## src/rtl/decode_8b10b.sv

```systemverilog
// decode_8b10b: 10b code group to byte decoder with running-disparity checking and word-lock/slip control
module decode_8b10b #(
  parameter int GOOD_TO_LOCK  = 4,
  parameter int BAD_TO_UNLOCK = 3,
  parameter int SLIP_HOLDOFF  = 8
) (
  input  logic       clk,
  input  logic       rst,
  input  logic [9:0] d_in,
  input  logic       in_valid,
  output logic [7:0] d_out,
  output logic       out_valid,
  output logic       code_err,
  output logic       disp_err,
  output logic       rd_out,
  output logic       locked,
  output logic       slip
);
  typedef enum logic [1:0] {HUNT, HOLDOFF, LOCKED} state_t;
  localparam logic [3:0] G_MAX = 4'(GOOD_TO_LOCK - 1);
  localparam logic [3:0] B_MAX = 4'(BAD_TO_UNLOCK - 1);
  localparam logic [7:0] H_MAX = 8'(SLIP_HOLDOFF - 1);
  state_t state, state_nx;
  logic [3:0] good_cnt, good_nx, bad_cnt, bad_nx;
  logic [7:0] hold_cnt, hold_nx;
  logic [5:0] s6;
  logic [3:0] s4;
  logic [4:0] dec5;
  logic [2:0] dec3;
  logic v6, v4, p6, n6, p4, n4, rd6, rd4, de6, de4, ce, de, bad, slip_nx;
  assign s6 = d_in[5:0];
  assign s4 = d_in[9:6];
  always_comb begin
    dec5 = '0;
    v6 = 1'b1;
    case (s6)
      6'b100111, 6'b011000: dec5 = 5'd0;
      6'b011101, 6'b100010: dec5 = 5'd1;
      6'b101101, 6'b010010: dec5 = 5'd2;
      6'b110001:            dec5 = 5'd3;
      6'b110101, 6'b001010: dec5 = 5'd4;
      6'b101001:            dec5 = 5'd5;
      6'b011001:            dec5 = 5'd6;
      6'b111000, 6'b000111: dec5 = 5'd7;
      6'b111001, 6'b000110: dec5 = 5'd8;
      6'b100101:            dec5 = 5'd9;
      6'b010101:            dec5 = 5'd10;
      6'b110100:            dec5 = 5'd11;
      6'b001101:            dec5 = 5'd12;
      6'b101100:            dec5 = 5'd13;
      6'b011100:            dec5 = 5'd14;
      6'b010111, 6'b101000: dec5 = 5'd15;
      6'b011011, 6'b100100: dec5 = 5'd16;
      6'b100011:            dec5 = 5'd17;
      6'b010011:            dec5 = 5'd18;
      6'b110010:            dec5 = 5'd19;
      6'b001011:            dec5 = 5'd20;
      6'b101010:            dec5 = 5'd21;
      6'b011010:            dec5 = 5'd22;
      6'b111010, 6'b000101: dec5 = 5'd23;
      6'b110011, 6'b001100: dec5 = 5'd24;
      6'b100110:            dec5 = 5'd25;
      6'b010110:            dec5 = 5'd26;
      6'b110110, 6'b001001: dec5 = 5'd27;
      6'b001110:            dec5 = 5'd28;
      6'b101110, 6'b010001: dec5 = 5'd29;
      6'b011110, 6'b100001: dec5 = 5'd30;
      6'b101011, 6'b010100: dec5 = 5'd31;
      default:              v6 = 1'b0;
    endcase
  end
  always_comb begin
    dec3 = '0;
    v4 = 1'b1;
    case (s4)
      4'b1011, 4'b0100:                   dec3 = 3'd0;
      4'b1001:                            dec3 = 3'd1;
      4'b0101:                            dec3 = 3'd2;
      4'b1100, 4'b0011:                   dec3 = 3'd3;
      4'b1101, 4'b0010:                   dec3 = 3'd4;
      4'b1010:                            dec3 = 3'd5;
      4'b0110:                            dec3 = 3'd6;
      4'b1110, 4'b0001, 4'b0111, 4'b1000: dec3 = 3'd7;
      default:                            v4 = 1'b0;
    endcase
  end
  // The 4b sub-block is judged against the RD left behind by the 6b sub-block
  always_comb begin
    p6 = $countones(s6) > 3;
    n6 = $countones(s6) < 3;
    p4 = $countones(s4) > 2;
    n4 = $countones(s4) < 2;
    rd6 = p6 ? 1'b1 : n6 ? 1'b0 : rd_out;
    rd4 = p4 ? 1'b1 : n4 ? 1'b0 : rd6;
    de6 = v6 & ((p6 & rd_out) | (n6 & ~rd_out) | (s6 == 6'b111000 & rd_out) | (s6 == 6'b000111 & ~rd_out));
    de4 = v4 & ((p4 & rd6) | (n4 & ~rd6) | (s4 == 4'b1100 & rd6) | (s4 == 4'b0011 & ~rd6));
    ce = ~v6 | ~v4;
    de = de6 | de4;
    bad = ce | de;
  end
  always_comb begin
    state_nx = state;
    good_nx = good_cnt;
    bad_nx = bad_cnt;
    hold_nx = hold_cnt;
    slip_nx = 1'b0;
    if (in_valid)
      case (state)
        HUNT:
          if (bad) begin
            good_nx = '0;
            hold_nx = '0;
            slip_nx = 1'b1;
            state_nx = HOLDOFF;
          end else if (good_cnt >= G_MAX) begin
            good_nx = '0;
            bad_nx = '0;
            state_nx = LOCKED;
          end else good_nx = good_cnt + 4'd1;
        HOLDOFF:
          if (hold_cnt >= H_MAX) begin
            hold_nx = '0;
            good_nx = '0;
            state_nx = HUNT;
          end else hold_nx = hold_cnt + 8'd1;
        LOCKED:
          if (!bad) bad_nx = '0;
          else if (bad_cnt >= B_MAX) begin
            bad_nx = '0;
            good_nx = '0;
            state_nx = HUNT;
          end else bad_nx = bad_cnt + 4'd1;
        default: state_nx = HUNT;
      endcase
  end
  always_ff @(posedge clk or posedge rst)
    if (rst) begin
      state <= HUNT;
      good_cnt <= '0;
      bad_cnt <= '0;
      hold_cnt <= '0;
      d_out <= '0;
      out_valid <= 1'b0;
      code_err <= 1'b0;
      disp_err <= 1'b0;
      rd_out <= 1'b0;
      locked <= 1'b0;
      slip <= 1'b0;
    end else begin
      out_valid <= in_valid;
      slip <= slip_nx;
      if (in_valid) begin
        d_out <= {dec3, dec5};
        code_err <= ce;
        disp_err <= de;
        rd_out <= rd4;
        state <= state_nx;
        good_cnt <= good_nx;
        bad_cnt <= bad_nx;
        hold_cnt <= hold_nx;
        locked <= state_nx == LOCKED;
      end
    end
endmodule
```

## config.mk

```make
export PLATFORM = ihp-sg13g2
export DESIGN_NAME = decode_8b10b
export DESIGN_NICKNAME = d
export VERILOG_FILES = /design/src/rtl/decode_8b10b.sv
export SDC_FILE = /design/constraint.sdc
export NUM_CORES = 1
export LEC_CHECK = 0
export ABC_CLOCK_PERIOD_IN_PS = 2180
export BUFFER_PORTS_ARGS = -buffer_cell sg13g2_buf_2
export CAP_MARGIN = 20
export CORE_MARGIN = 17
export CORE_UTILIZATION = 49
export DETAILED_ROUTE_END_ITERATION = 7
export PLACE_DENSITY = 0.67
export SLEW_MARGIN = 20
export SYNTH_ARGS = -nofsm -noshare
export SYNTH_HDL_FRONTEND = slang
export SYNTH_SLANG_ARGS = --single-unit
```

## constraint.sdc

```tcl
create_clock -name clk -period 2.18 [get_ports clk]
set_clock_uncertainty 0.15 [all_clocks]
set_input_delay 0.327 -clock clk [delete_from_list [all_inputs] [get_ports clk]]
set_output_delay 0.327 -clock clk [all_outputs]
set_load 0.01 [all_outputs]
```

==> reports/metrics.yaml, run 1 <==
finish:
  multi_input_area_mm2: 0.00238
  antenna_cells: 0
  seq_area_mm2: 0.00113
  fin_cells: 368
  area_growth_pct: 10.7
  final_nets: 382
  drive_gt1_frac: 0.0951
  nFillCells: 436
timing:
  final_hold_viol_count: 0
  fmax_ghz: 0.514
  maxSlewViolCount: 0
  fin_crit_sh: 0.892
  fin_setup_tns_ps: 0
  drv_fanout: 0
  final-setup-viol-count: 0
  layout_setup_ws_ps: 235
  worstMarginPinSlew_ps: 284
  period_needed_ps: 1950
  rsz0062_at_grt: "false"
  slew_headroom: 0.887
route:
  drtAntennaViolNets: 0
  first_pass_iters: 4
  drtIter0Drc: 126
  route.detailed.drc: 0
  vias: 2367
  wl_metal4_um: 280
  wl_um: 7590
  wire_per_inst_um: 20.6
  viasPerCell: 6.43
  wl_metal2_um: 3810
  wl_metal3_um: 3500
global_routing:
  grt_pass1_wl_um: 12800
  grt_pass1_vias: 2307
  track_usage: 0.0698
  grt_max_degree: 9
  grt_overflow: 0
  antenna_found_initial: 0
floorplanning:
  core_area_mm2: 0.00730
  die_w_um: 123
  fp-row-count: 22
  tapCellCount: 0
  die_y_um: 123
  ioPinCount: 27
  dieArea_mm2: 0.0150
  start_util: 0.526
synthesis:
  synth_top_area_frac: 0.293
  synthTopCellsByArea: "dfrbpq_1 (29%), o21ai_1 (11%), a21oi_1 (9.0%), nor2_1 (6.2%), nand2_1 (5.3%)"
  synth.avg_cell_area_um2: 12.1
  seq_area_frac_synth: 0.293
  synth_nets: 330
  yosysWarnings: 1
  syn_inst: 317
  ys_ff_latch: 23
  yosysTopAreaCell: "dfrbpq_1"
  synthesis.area_mm2: 0.00384
  ys_types: 30
  synth_top_flop_cell: "dfrbpq_1"
power_and_ir_drop:
  power.switching_w: 0.000374
  p_int_w: 0.000982
  sw_frac_of_total: 0.276
  combPwrFrac: 0.302
  seqPwrFrac: 0.574
  power.density_mw_per_mm2: 319
  p_leak_nw: 208
  pwr-share-clk: 0.125
  ir_drop_mv: 3.36
place:
  hpwl_um: 6050
  gp_congestion: 0.544
  io_buffers: 26
  dp_slack_ps: 80.6
  place_inst: 362
clock_tree:
  numCtsBuffers: 5
  cts_sinks: 23
  cts-resized-gates: 0
  hold_buffers: 0
  ctsLongestPathBuffers: 2
  cts_tree: "built"
  cts_setup_buffers: 0
  clk_pin_slew_ps: 40
  h-tree-depth: 2
  insertion_delay_ps: 190
  cts_root_buf: "buf_4"
critical_path:
  startpoint_type: "input port"
  cp-end-kind: "flip-flop"
  worst_ep_arrival_time_ps: 1870
  cp_max_fo: 8
  path_class: "input port to flip-flop"
  critPathRequiredTime_ps: 2110
worst_hold_path:
  hold_path_class: "input port to flip-flop"
job:
  maxCapViolCount: 0
status:
  status: "completed"
-- power by group through the flow --
stage,Sequential [W],Combinational [W],Clock (W)
floorplan,0.000775,0.000300,0
global placement,0.000786,0.000403,0
detailed placement,0.000784,0.000407,0
CTS,0.000779,0.000408,0.000174
global route,0.000790,0.000461,0.000192
finish,0.000778,0.000409,0.000169
-- placed cells by master (no fill, tap or decap) --
cell type,netlist,routed
o21ai_1,47,47
nand3_1,9,9
a21o_1,10,10
inv_2,1,1
nor3_1,10,10
or3_1,1,1
or2_1,4,4
xnor2_1,3,3
mux2_1,6,6
a21oi_2,1,1
a22oi_1,11,11
and3_1,1,1
nor2_1,33,33
inv_1,20,21
xor2_1,2,2
and2_1,8,8
buf_2,2,27
nand3b_1,3,3
a21oi_1,38,38
nand2_1,28,28
a221oi_1,10,10
nor2_2,1,1
nand4_1,3,3
buf_4,1,5
nor4_1,5,5
buf_1,19,42
nand2b_1,9,9
nor2b_1,6,6
dfrbpq_1,23,23
-- state kept, by name, indices dropped and copies added, names as in the netlist --
signal	count
d_out	8
hold_cnt	3
bad_cnt	2
good_cnt	2
state	2
code_err	1
disp_err	1
locked	1
out_valid	1
rd_out	1
slip	1
-- final cells by class --
cell class	count	area share
Clock buffer	5	0.0171
Clock inverter	1	0.00128
Inverter	21	0.0273
Multi-Input combinational cell	249	0.560
Sequential cell	23	0.265
Timing Repair Buffer	69	0.129
-- worst paths after layout --
path	start	to	slack, ps	cells after the start
worst min-delay path	in_valid	out_valid	120	1
worst max register to register	rd_out	bad_cnt[0]	700	7
max in group asynchronous	rst	slip	1270	3
worst min register to register	d_out[2]	d_out[2]	140	2
worst max-delay path	d_in[0]	bad_cnt[0]	230	10
min in group asynchronous	rst	bad_cnt[0]	340	2
-- critical path, cell delays in order --
cell,delay [ps]
buf_2,90
buf_2,110
inv_2,80
o21ai_1,140
a221oi_1,290
nand4_1,210
a221oi_1,160
buf_1,200
a22oi_1,130
a21o_1,140
-- through the flow --
| step | utilization | area (um^2) | total power (W) | hold slack [ps] |
|---|---|---|---|---|
| 2_1_floorplan | - | 3840 | 0.00107 | 140 |
| 3_3_place_gp | 0.571 | 4170 | 0.00119 | 128 |
| 3_5_place_dp | 0.571 | 4170 | 0.00119 | 130 |
| 4_1_cts | 0.582 | 4250 | 0.00136 | 111 |
| 5_1_grt | 0.582 | 4250 | 0.00144 | 108 |
| 6_report | 0.582 | 4250 | 0.00136 | 116 |
-- cells by family after synthesis --
kind of cell    synth area share
simple gates               0.266
flops                      0.293
compound gates             0.306
buf+inv                   0.0869
mux                       0.0283
xor+xnor                  0.0189
-- metal layers --
metal	vias to the layer above	share of wire	track usage
Metal1	1233	-	-
Metal2	1055	0.50	0.174
Metal3	79	0.46	0.113
Metal4	0	0.037	0
Metal5	-	0	0
-- synth_stat cells, types with 2 or more instances --
| library cell | number |
|---|---|
| buf_2 | 2 |
| nor4_1 | 5 |
| a22oi_1 | 11 |
| mux2_1 | 6 |
| nor2_1 | 33 |
| dfrbpq_1 | 23 |
| xor2_1 | 2 |
| o21ai_1 | 47 |
| buf_8 | 2 |
| a21o_1 | 10 |
| inv_1 | 20 |
| nand3b_1 | 3 |
| buf_1 | 19 |
| a21oi_1 | 38 |
| nand3_1 | 9 |
| nand4_1 | 3 |
| a221oi_1 | 10 |
| nand2_1 | 28 |
| nor3_1 | 10 |
| xnor2_1 | 3 |
| nor2b_1 | 6 |
| nand2b_1 | 9 |
| and2_1 | 8 |
| or2_1 | 4 |
Power figures use the tool's default switching activity.
==> run 2, diff against run 1 <==
- CELL_PAD_IN_SITES_DETAIL_PLACEMENT: not set -> 1
- CELL_PAD_IN_SITES_GLOBAL_PLACEMENT: not set -> 1
- CORE_UTILIZATION: 49 -> 44
- PLACE_DENSITY: 0.67 -> 0.78
==> run 2 against run 1 <==
  * Non-clock buffer count is 1 higher
  * Routed wire length rose by 17%
  * Core utilization fell by 7.7 points
  * Critical endpoint is now hold_cnt[0]
  * Critical path depth increased by 2
  * Via count down 0.68%
  * Total power grew 1.8%
  * Critical path type unchanged
  * Worst setup slack improved by 9.6 ps
  * Register-to-register slack lost 50 ps
  * Combinational power is 3% higher
  * Global-route usage up 0.89 points
  * Die area grew 8.2%
==> reports/metrics.yaml, run 2 (synthesized netlist as in run 1, its figures left out) <==
route:
  viasPerCell: 6.37  # -0.95%
  route.detailed.drc: 0  # unchanged
  drtAntennaViolNets: 0  # unchanged
  wire_per_inst_um: 24.2  # +17%
  wl_um: 8920  # +17%
  drtIter0Drc: 121  # -4.0%
  first_pass_iters: 4  # unchanged
  vias: 2351  # -0.68%
finish:
  top_register: "d_out"
  layout_commonest_cell: "o21ai_1"
  nFillCells: 671  # +54%
  antenna_cells: 0  # unchanged
  top_regs: "d_out: 8 flops, hold_cnt: 3 flops"
  largest_reg_flops: 8  # unchanged
  drive_gt1_frac: 0.100  # +0.00516
  post-route-util: 0.505  # -0.0775
  final_nets: 383  # +0.26%
  area_growth_pct: 11.0
  fin_cells: 369  # +0.27%
  layout_common_cells: "o21ai_1 (47), buf_1 (41), a21oi_1 (38)"
  final_area_mm2: 0.00426  # +0.26%
timing:
  fin_setup_tns_ps: 0  # unchanged
  rsz0062_at_grt: "false"
  final_hold_viol_count: 0  # unchanged
  period_needed_ps: 1940  # -9.62 ps
  fin_hold_ws_ps: 128  # +12.0 ps
  final-setup-viol-count: 0  # unchanged
  fin_crit_sh: 0.888  # -0.00441
  drv_fanout: 0  # unchanged
  maxSlewViolCount: 0  # unchanged
  fmax_ghz: 0.517  # +0.50%
  slew_headroom: 0.905  # +0.0184
  worstMarginPinSlew_ps: 238  # -46.1 ps
clock_tree:
  cts-resized-gates: 0  # unchanged
  clk_pin_slew_ps: 50  # about the same
  cts_root_buf: "buf_4"
  cts_setup_buffers: 0  # unchanged
  h-tree-depth: 2  # unchanged
  numCtsBuffers: 5  # unchanged
  ctsLongestPathBuffers: 2  # unchanged
  cts_sinks: 23  # unchanged
  cts_tree: "built"
  hold_buffers: 0  # unchanged
  insertion_delay_ps: 190  # about the same
place:
  io_buffers: 26  # unchanged
  dpl_cell_area_mm2: 0.00417  # about the same
  hpwl_um: 7130  # +18%
  gp_congestion: 0.479  # -12%
  place_inst: 362  # unchanged
global_routing:
  antenna_found_initial: 0  # unchanged
  track_usage: 0.0786  # +0.00885
  grt_overflow: 0  # unchanged
  grt_pass1_vias: 2516  # +9.1%
  grt_pass1_wl_um: 14800  # +16%
  grt_max_degree: 9  # unchanged
status:
  status: "completed"
floorplanning:
  tapCellCount: 0  # unchanged
  ioPinCount: 27  # unchanged
  die_y_um: 127  # +4.0%
  die_w_um: 127  # +4.0%
  core_area_mm2: 0.00845  # +16%
  dieArea_mm2: 0.0162  # +8.2%
  start_util: 0.455  # -0.0711
  fp-row-count: 24  # +9.1%
critical_path:
  cp-end-kind: "flip-flop"
  worst_ep_arrival_time_ps: 1840  # -30 ps
  r2r_cells: 8  # +1
  critPathRequiredTime_ps: 2090  # -20 ps
  startpoint_type: "input port"
  path_class: "input port to flip-flop"
  cp_max_fo: 8  # unchanged
  ff2ff_setup_slack_ps: 650  # -50 ps
power_and_ir_drop:
  power.density_mw_per_mm2: 324  # +1.6%
  p_leak_nw: 237  # +14%
  ir_drop_mv: 2.50  # -25%
worst_hold_path:
  whs_path_depth: 1  # unchanged
  hold_path_class: "input port to flip-flop"
job:
  maxCapViolCount: 0  # unchanged
run 2: cell count changes in the layout (fill, tap and decap cells not counted):
cell and delta:
buf_2 +2, buf_1 -1
run 2: area by class of cell:
class	count	area, um^2	share of cell area
Timing Repair Buffer	70	561	0.132
Clock inverter	1	5.44	0.00128
Inverter	21	116	0.0272
Clock buffer	5	72.6	0.0170
Sequential cell	23	1130	0.264
Multi-Input combinational cell	249	2380	0.559
run 2: worst paths after layout:
kind / from / end
max reg2reg: rd_out / hold_cnt[0]
max in group asynchronous: rst / d_out[0]
max: d_in[3] / hold_cnt[0]
min in group asynchronous: rst / rd_out
min: in_valid / out_valid
min reg2reg: d_out[2] / d_out[2]
run 2: report_power, final:
| group | switching [W] | internal [W] |
|---|---|---|
| combinational | 0.000246 | 0.000176 |
| sequential | 0.0000624 | 0.000722 |
| clock | 0.0000886 | 0.0000859 |
| total | 0.000398 | 0.000984 |
run 2: critical path: stages:
cell,delay [ps]
buf_2,80
buf_2,110
nand2_1,90
o21ai_1,120
o21ai_1,150
a21o_1,180
nand4_1,160
a221oi_1,180
buf_2,160
buf_1,110
a21oi_2,80
o21ai_1,100
run 2: layer usage:
metal   GRT usage  up-vias  wire length (um)
Metal2      0.206     1075              4930
Metal3      0.119       41              3760
Metal1          -     1235                 -
Metal4          0        0               221
Metal5          0        -                 0
run 2: stage by stage:
step	setup slack (ps)	total power, W
2_1_floorplan	361	0.00107
3_3_place_gp	141	0.00119
3_5_place_dp	-3.85	0.00121
4_1_cts	197	0.00139
5_1_grt	30.5	0.00147
6_report	244	0.00138
==> run 3, diff against run 2 <==
==> constraint.sdc (replaced) <==
create_clock -name clk -period 2.18 [get_ports clk]
set_clock_uncertainty 0.15 [all_clocks]
set_input_delay 0.109 -clock clk [delete_from_list [all_inputs] [get_ports clk]]
set_output_delay 0.109 -clock clk [all_outputs]
set_load 0.01 [all_outputs]
==> run 3 against run 2 <==
  * Sequential share of layout area is 0.39 points higher
  * Flip-flop and latch count stayed put
  * Core utilization is 0.73 points lower
  * Worst hold slack worse by 110 ps
==> reports/metrics.yaml, run 3 (synthesized netlist as in run 1, its figures left out) <==
status:
  status: "completed"
finish:
  area_growth_pct: 9.35
  nFillCells: 665  # -0.89%
  final_nets: 374  # -2.3%
  top_regs: "d_out: 8 flops, hold_cnt: 3 flops"
  antenna_cells: 0  # unchanged
  layout_commonest_cell: "o21ai_1"
  drive_gt1_frac: 0.0944  # -0.00583
  largest_reg_flops: 8  # unchanged
  top_register: "d_out"
  final_area_mm2: 0.00420  # -1.4%
  layout_common_cells: "o21ai_1 (47), a21oi_1 (38), buf_1 (34)"
timing:
  rsz0062_at_grt: "false"
  slew_headroom: 0.866  # -0.0390
  fin_setup_tns_ps: 0  # unchanged
  worstMarginPinSlew_ps: 336  # +97.8 ps
  fin_hold_ws_ps: 14.3  # -114 ps
  fmax_ghz: 0.528  # +2.2%
  maxSlewViolCount: 0  # unchanged
  drv_fanout: 0  # unchanged
  period_needed_ps: 1890  # -40.8 ps
  final-setup-viol-count: 0  # unchanged
  fin_crit_sh: 0.869  # -0.0187
  final_hold_viol_count: 0  # unchanged
floorplanning:
  start_util: 0.455  # unchanged
  core_area_mm2: 0.00845  # unchanged
  dieArea_mm2: 0.0162  # unchanged
  die_w_um: 127  # unchanged
  tapCellCount: 0  # unchanged
  fp-row-count: 24  # unchanged
  ioPinCount: 27  # unchanged
  die_y_um: 127  # unchanged
clock_tree:
  cts_root_buf: "buf_4"
  numCtsBuffers: 5  # unchanged
  clk_pin_slew_ps: 40  # about the same
  cts-resized-gates: 0  # unchanged
  cts_tree: "built"
  cts_sinks: 23  # unchanged
  insertion_delay_ps: 190  # about the same
  cts_setup_buffers: 0  # unchanged
  hold_buffers: 1  # +1
  h-tree-depth: 2  # unchanged
  ctsLongestPathBuffers: 2  # unchanged
critical_path:
  r2r_start: "rd_out"
  critical-path-slowest-cell: "a221oi_1"
  worst_ep_arrival_time_ps: 1810  # -30 ps
  path_class: "input port to flip-flop"
  rr_endpoint: "hold_cnt[0]"
  critPathRequiredTime_ps: 2090  # about the same
  slowest_delay_ps: 330  # +150 ps
  crit_chain: "buf_2, nor2_2, o21ai_1, a221oi_1, nand4_1, a221oi_1, buf_1, a21oi_2, o21ai_1"
  ff2ff_setup_slack_ps: 600  # -50 ps
  cp-end-kind: "flip-flop"
  cp_max_fo: 8  # unchanged
  startpoint_type: "input port"
  r2r_cells: 7  # -1
place:
  dpl_cell_area_mm2: 0.00411  # -1.7%
  hpwl_um: 6970  # -2.3%
  gp_congestion: 0.467  # -2.5%
  io_buffers: 26  # unchanged
route:
  viasPerCell: 6.54  # +2.7%
  drtIter0Drc: 168  # +39%
  vias: 2356  # +0.21%
  first_pass_iters: 4  # unchanged
  drtAntennaViolNets: 0  # unchanged
  route.detailed.drc: 0  # unchanged
  wl_um: 8690  # -2.5%
  wire_per_inst_um: 24.1  # about the same
global_routing:
  grt_overflow: 0  # unchanged
  grt_pass1_wl_um: 14600  # -1.5%
  grt_max_degree: 9  # unchanged
  antenna_found_initial: 0  # unchanged
  track_usage: 0.0771  # -0.00153
  grt_pass1_vias: 2427  # -3.5%
power_and_ir_drop:
  power_w: 0.00138  # -0.44%
  ir_drop_mv: 4.96  # +98%
  p_leak_nw: 240  # +1.3%
  power.density_mw_per_mm2: 327  # +1.0%
worst_hold_path:
  hold_path_class: "input port to asynchronous set/reset pin"
job:
  maxCapViolCount: 0  # unchanged
[run 3: changes by cell type in the layout (fill, tap and decap cells not counted), sizes merged]
| cell | previous run | this run |
|---|---|---|
| buf | 75 | 65 |
| dlygate4sd3 | 0 | 1 |
[run 3: area by class of cell]
cell class / count / area, um^2 / area share
repair buffers: 61 / 499 / 0.119
multi-input cells: 249 / 2380 / 0.567
clock buffers: 5 / 72.6 / 0.0173
flip-flops and latches: 23 / 1130 / 0.268
clock inverters: 1 / 5.44 / 0.00130
inverters: 21 / 116 / 0.0276
[run 3: critical path: cells and delay by family]
family / cells / cell delay, ps
buf+inv: 2 / 310
simple gates: 2 / 390
compound gates: 5 / 1010
[run 3: per-layer routing]
layer   GRT usage  vias up  wire (um)
Metal4          0        0        252
Metal1          -     1214          -
Metal2      0.205     1087       4690
Metal5          0        -          0
Metal3      0.114       55       3750
[run 3: how the worst max path moves through the flow]
stage               cells after the start  slack, ps  startpoint     endpoint
finish                                  9        290     d_in[3]  hold_cnt[0]
global route                            9        160     d_in[3]  hold_cnt[0]
CTS                                     9        330     d_in[3]  hold_cnt[0]
detailed placement                      9        130     d_in[3]  hold_cnt[0]
global placement                       10        270     d_in[0]  hold_cnt[0]
floorplan                               9        580     d_in[3]   bad_cnt[0]
[run 3: power breakdown]
group          switching (W)  internal [W]
Sequential         0.0000631      0.000722
Clock              0.0000885     0.0000859
Combinational       0.000244      0.000172
Total               0.000395      0.000980
[run 3: stage by stage]
step                      instances  worst slack [ps]   util
after global routing            360               160  0.497
final                           360               285  0.497
after floorplan                 317               579      -
after global placement          353               274  0.486
after detailed placement        353               127  0.486
after CTS                       360               325  0.497
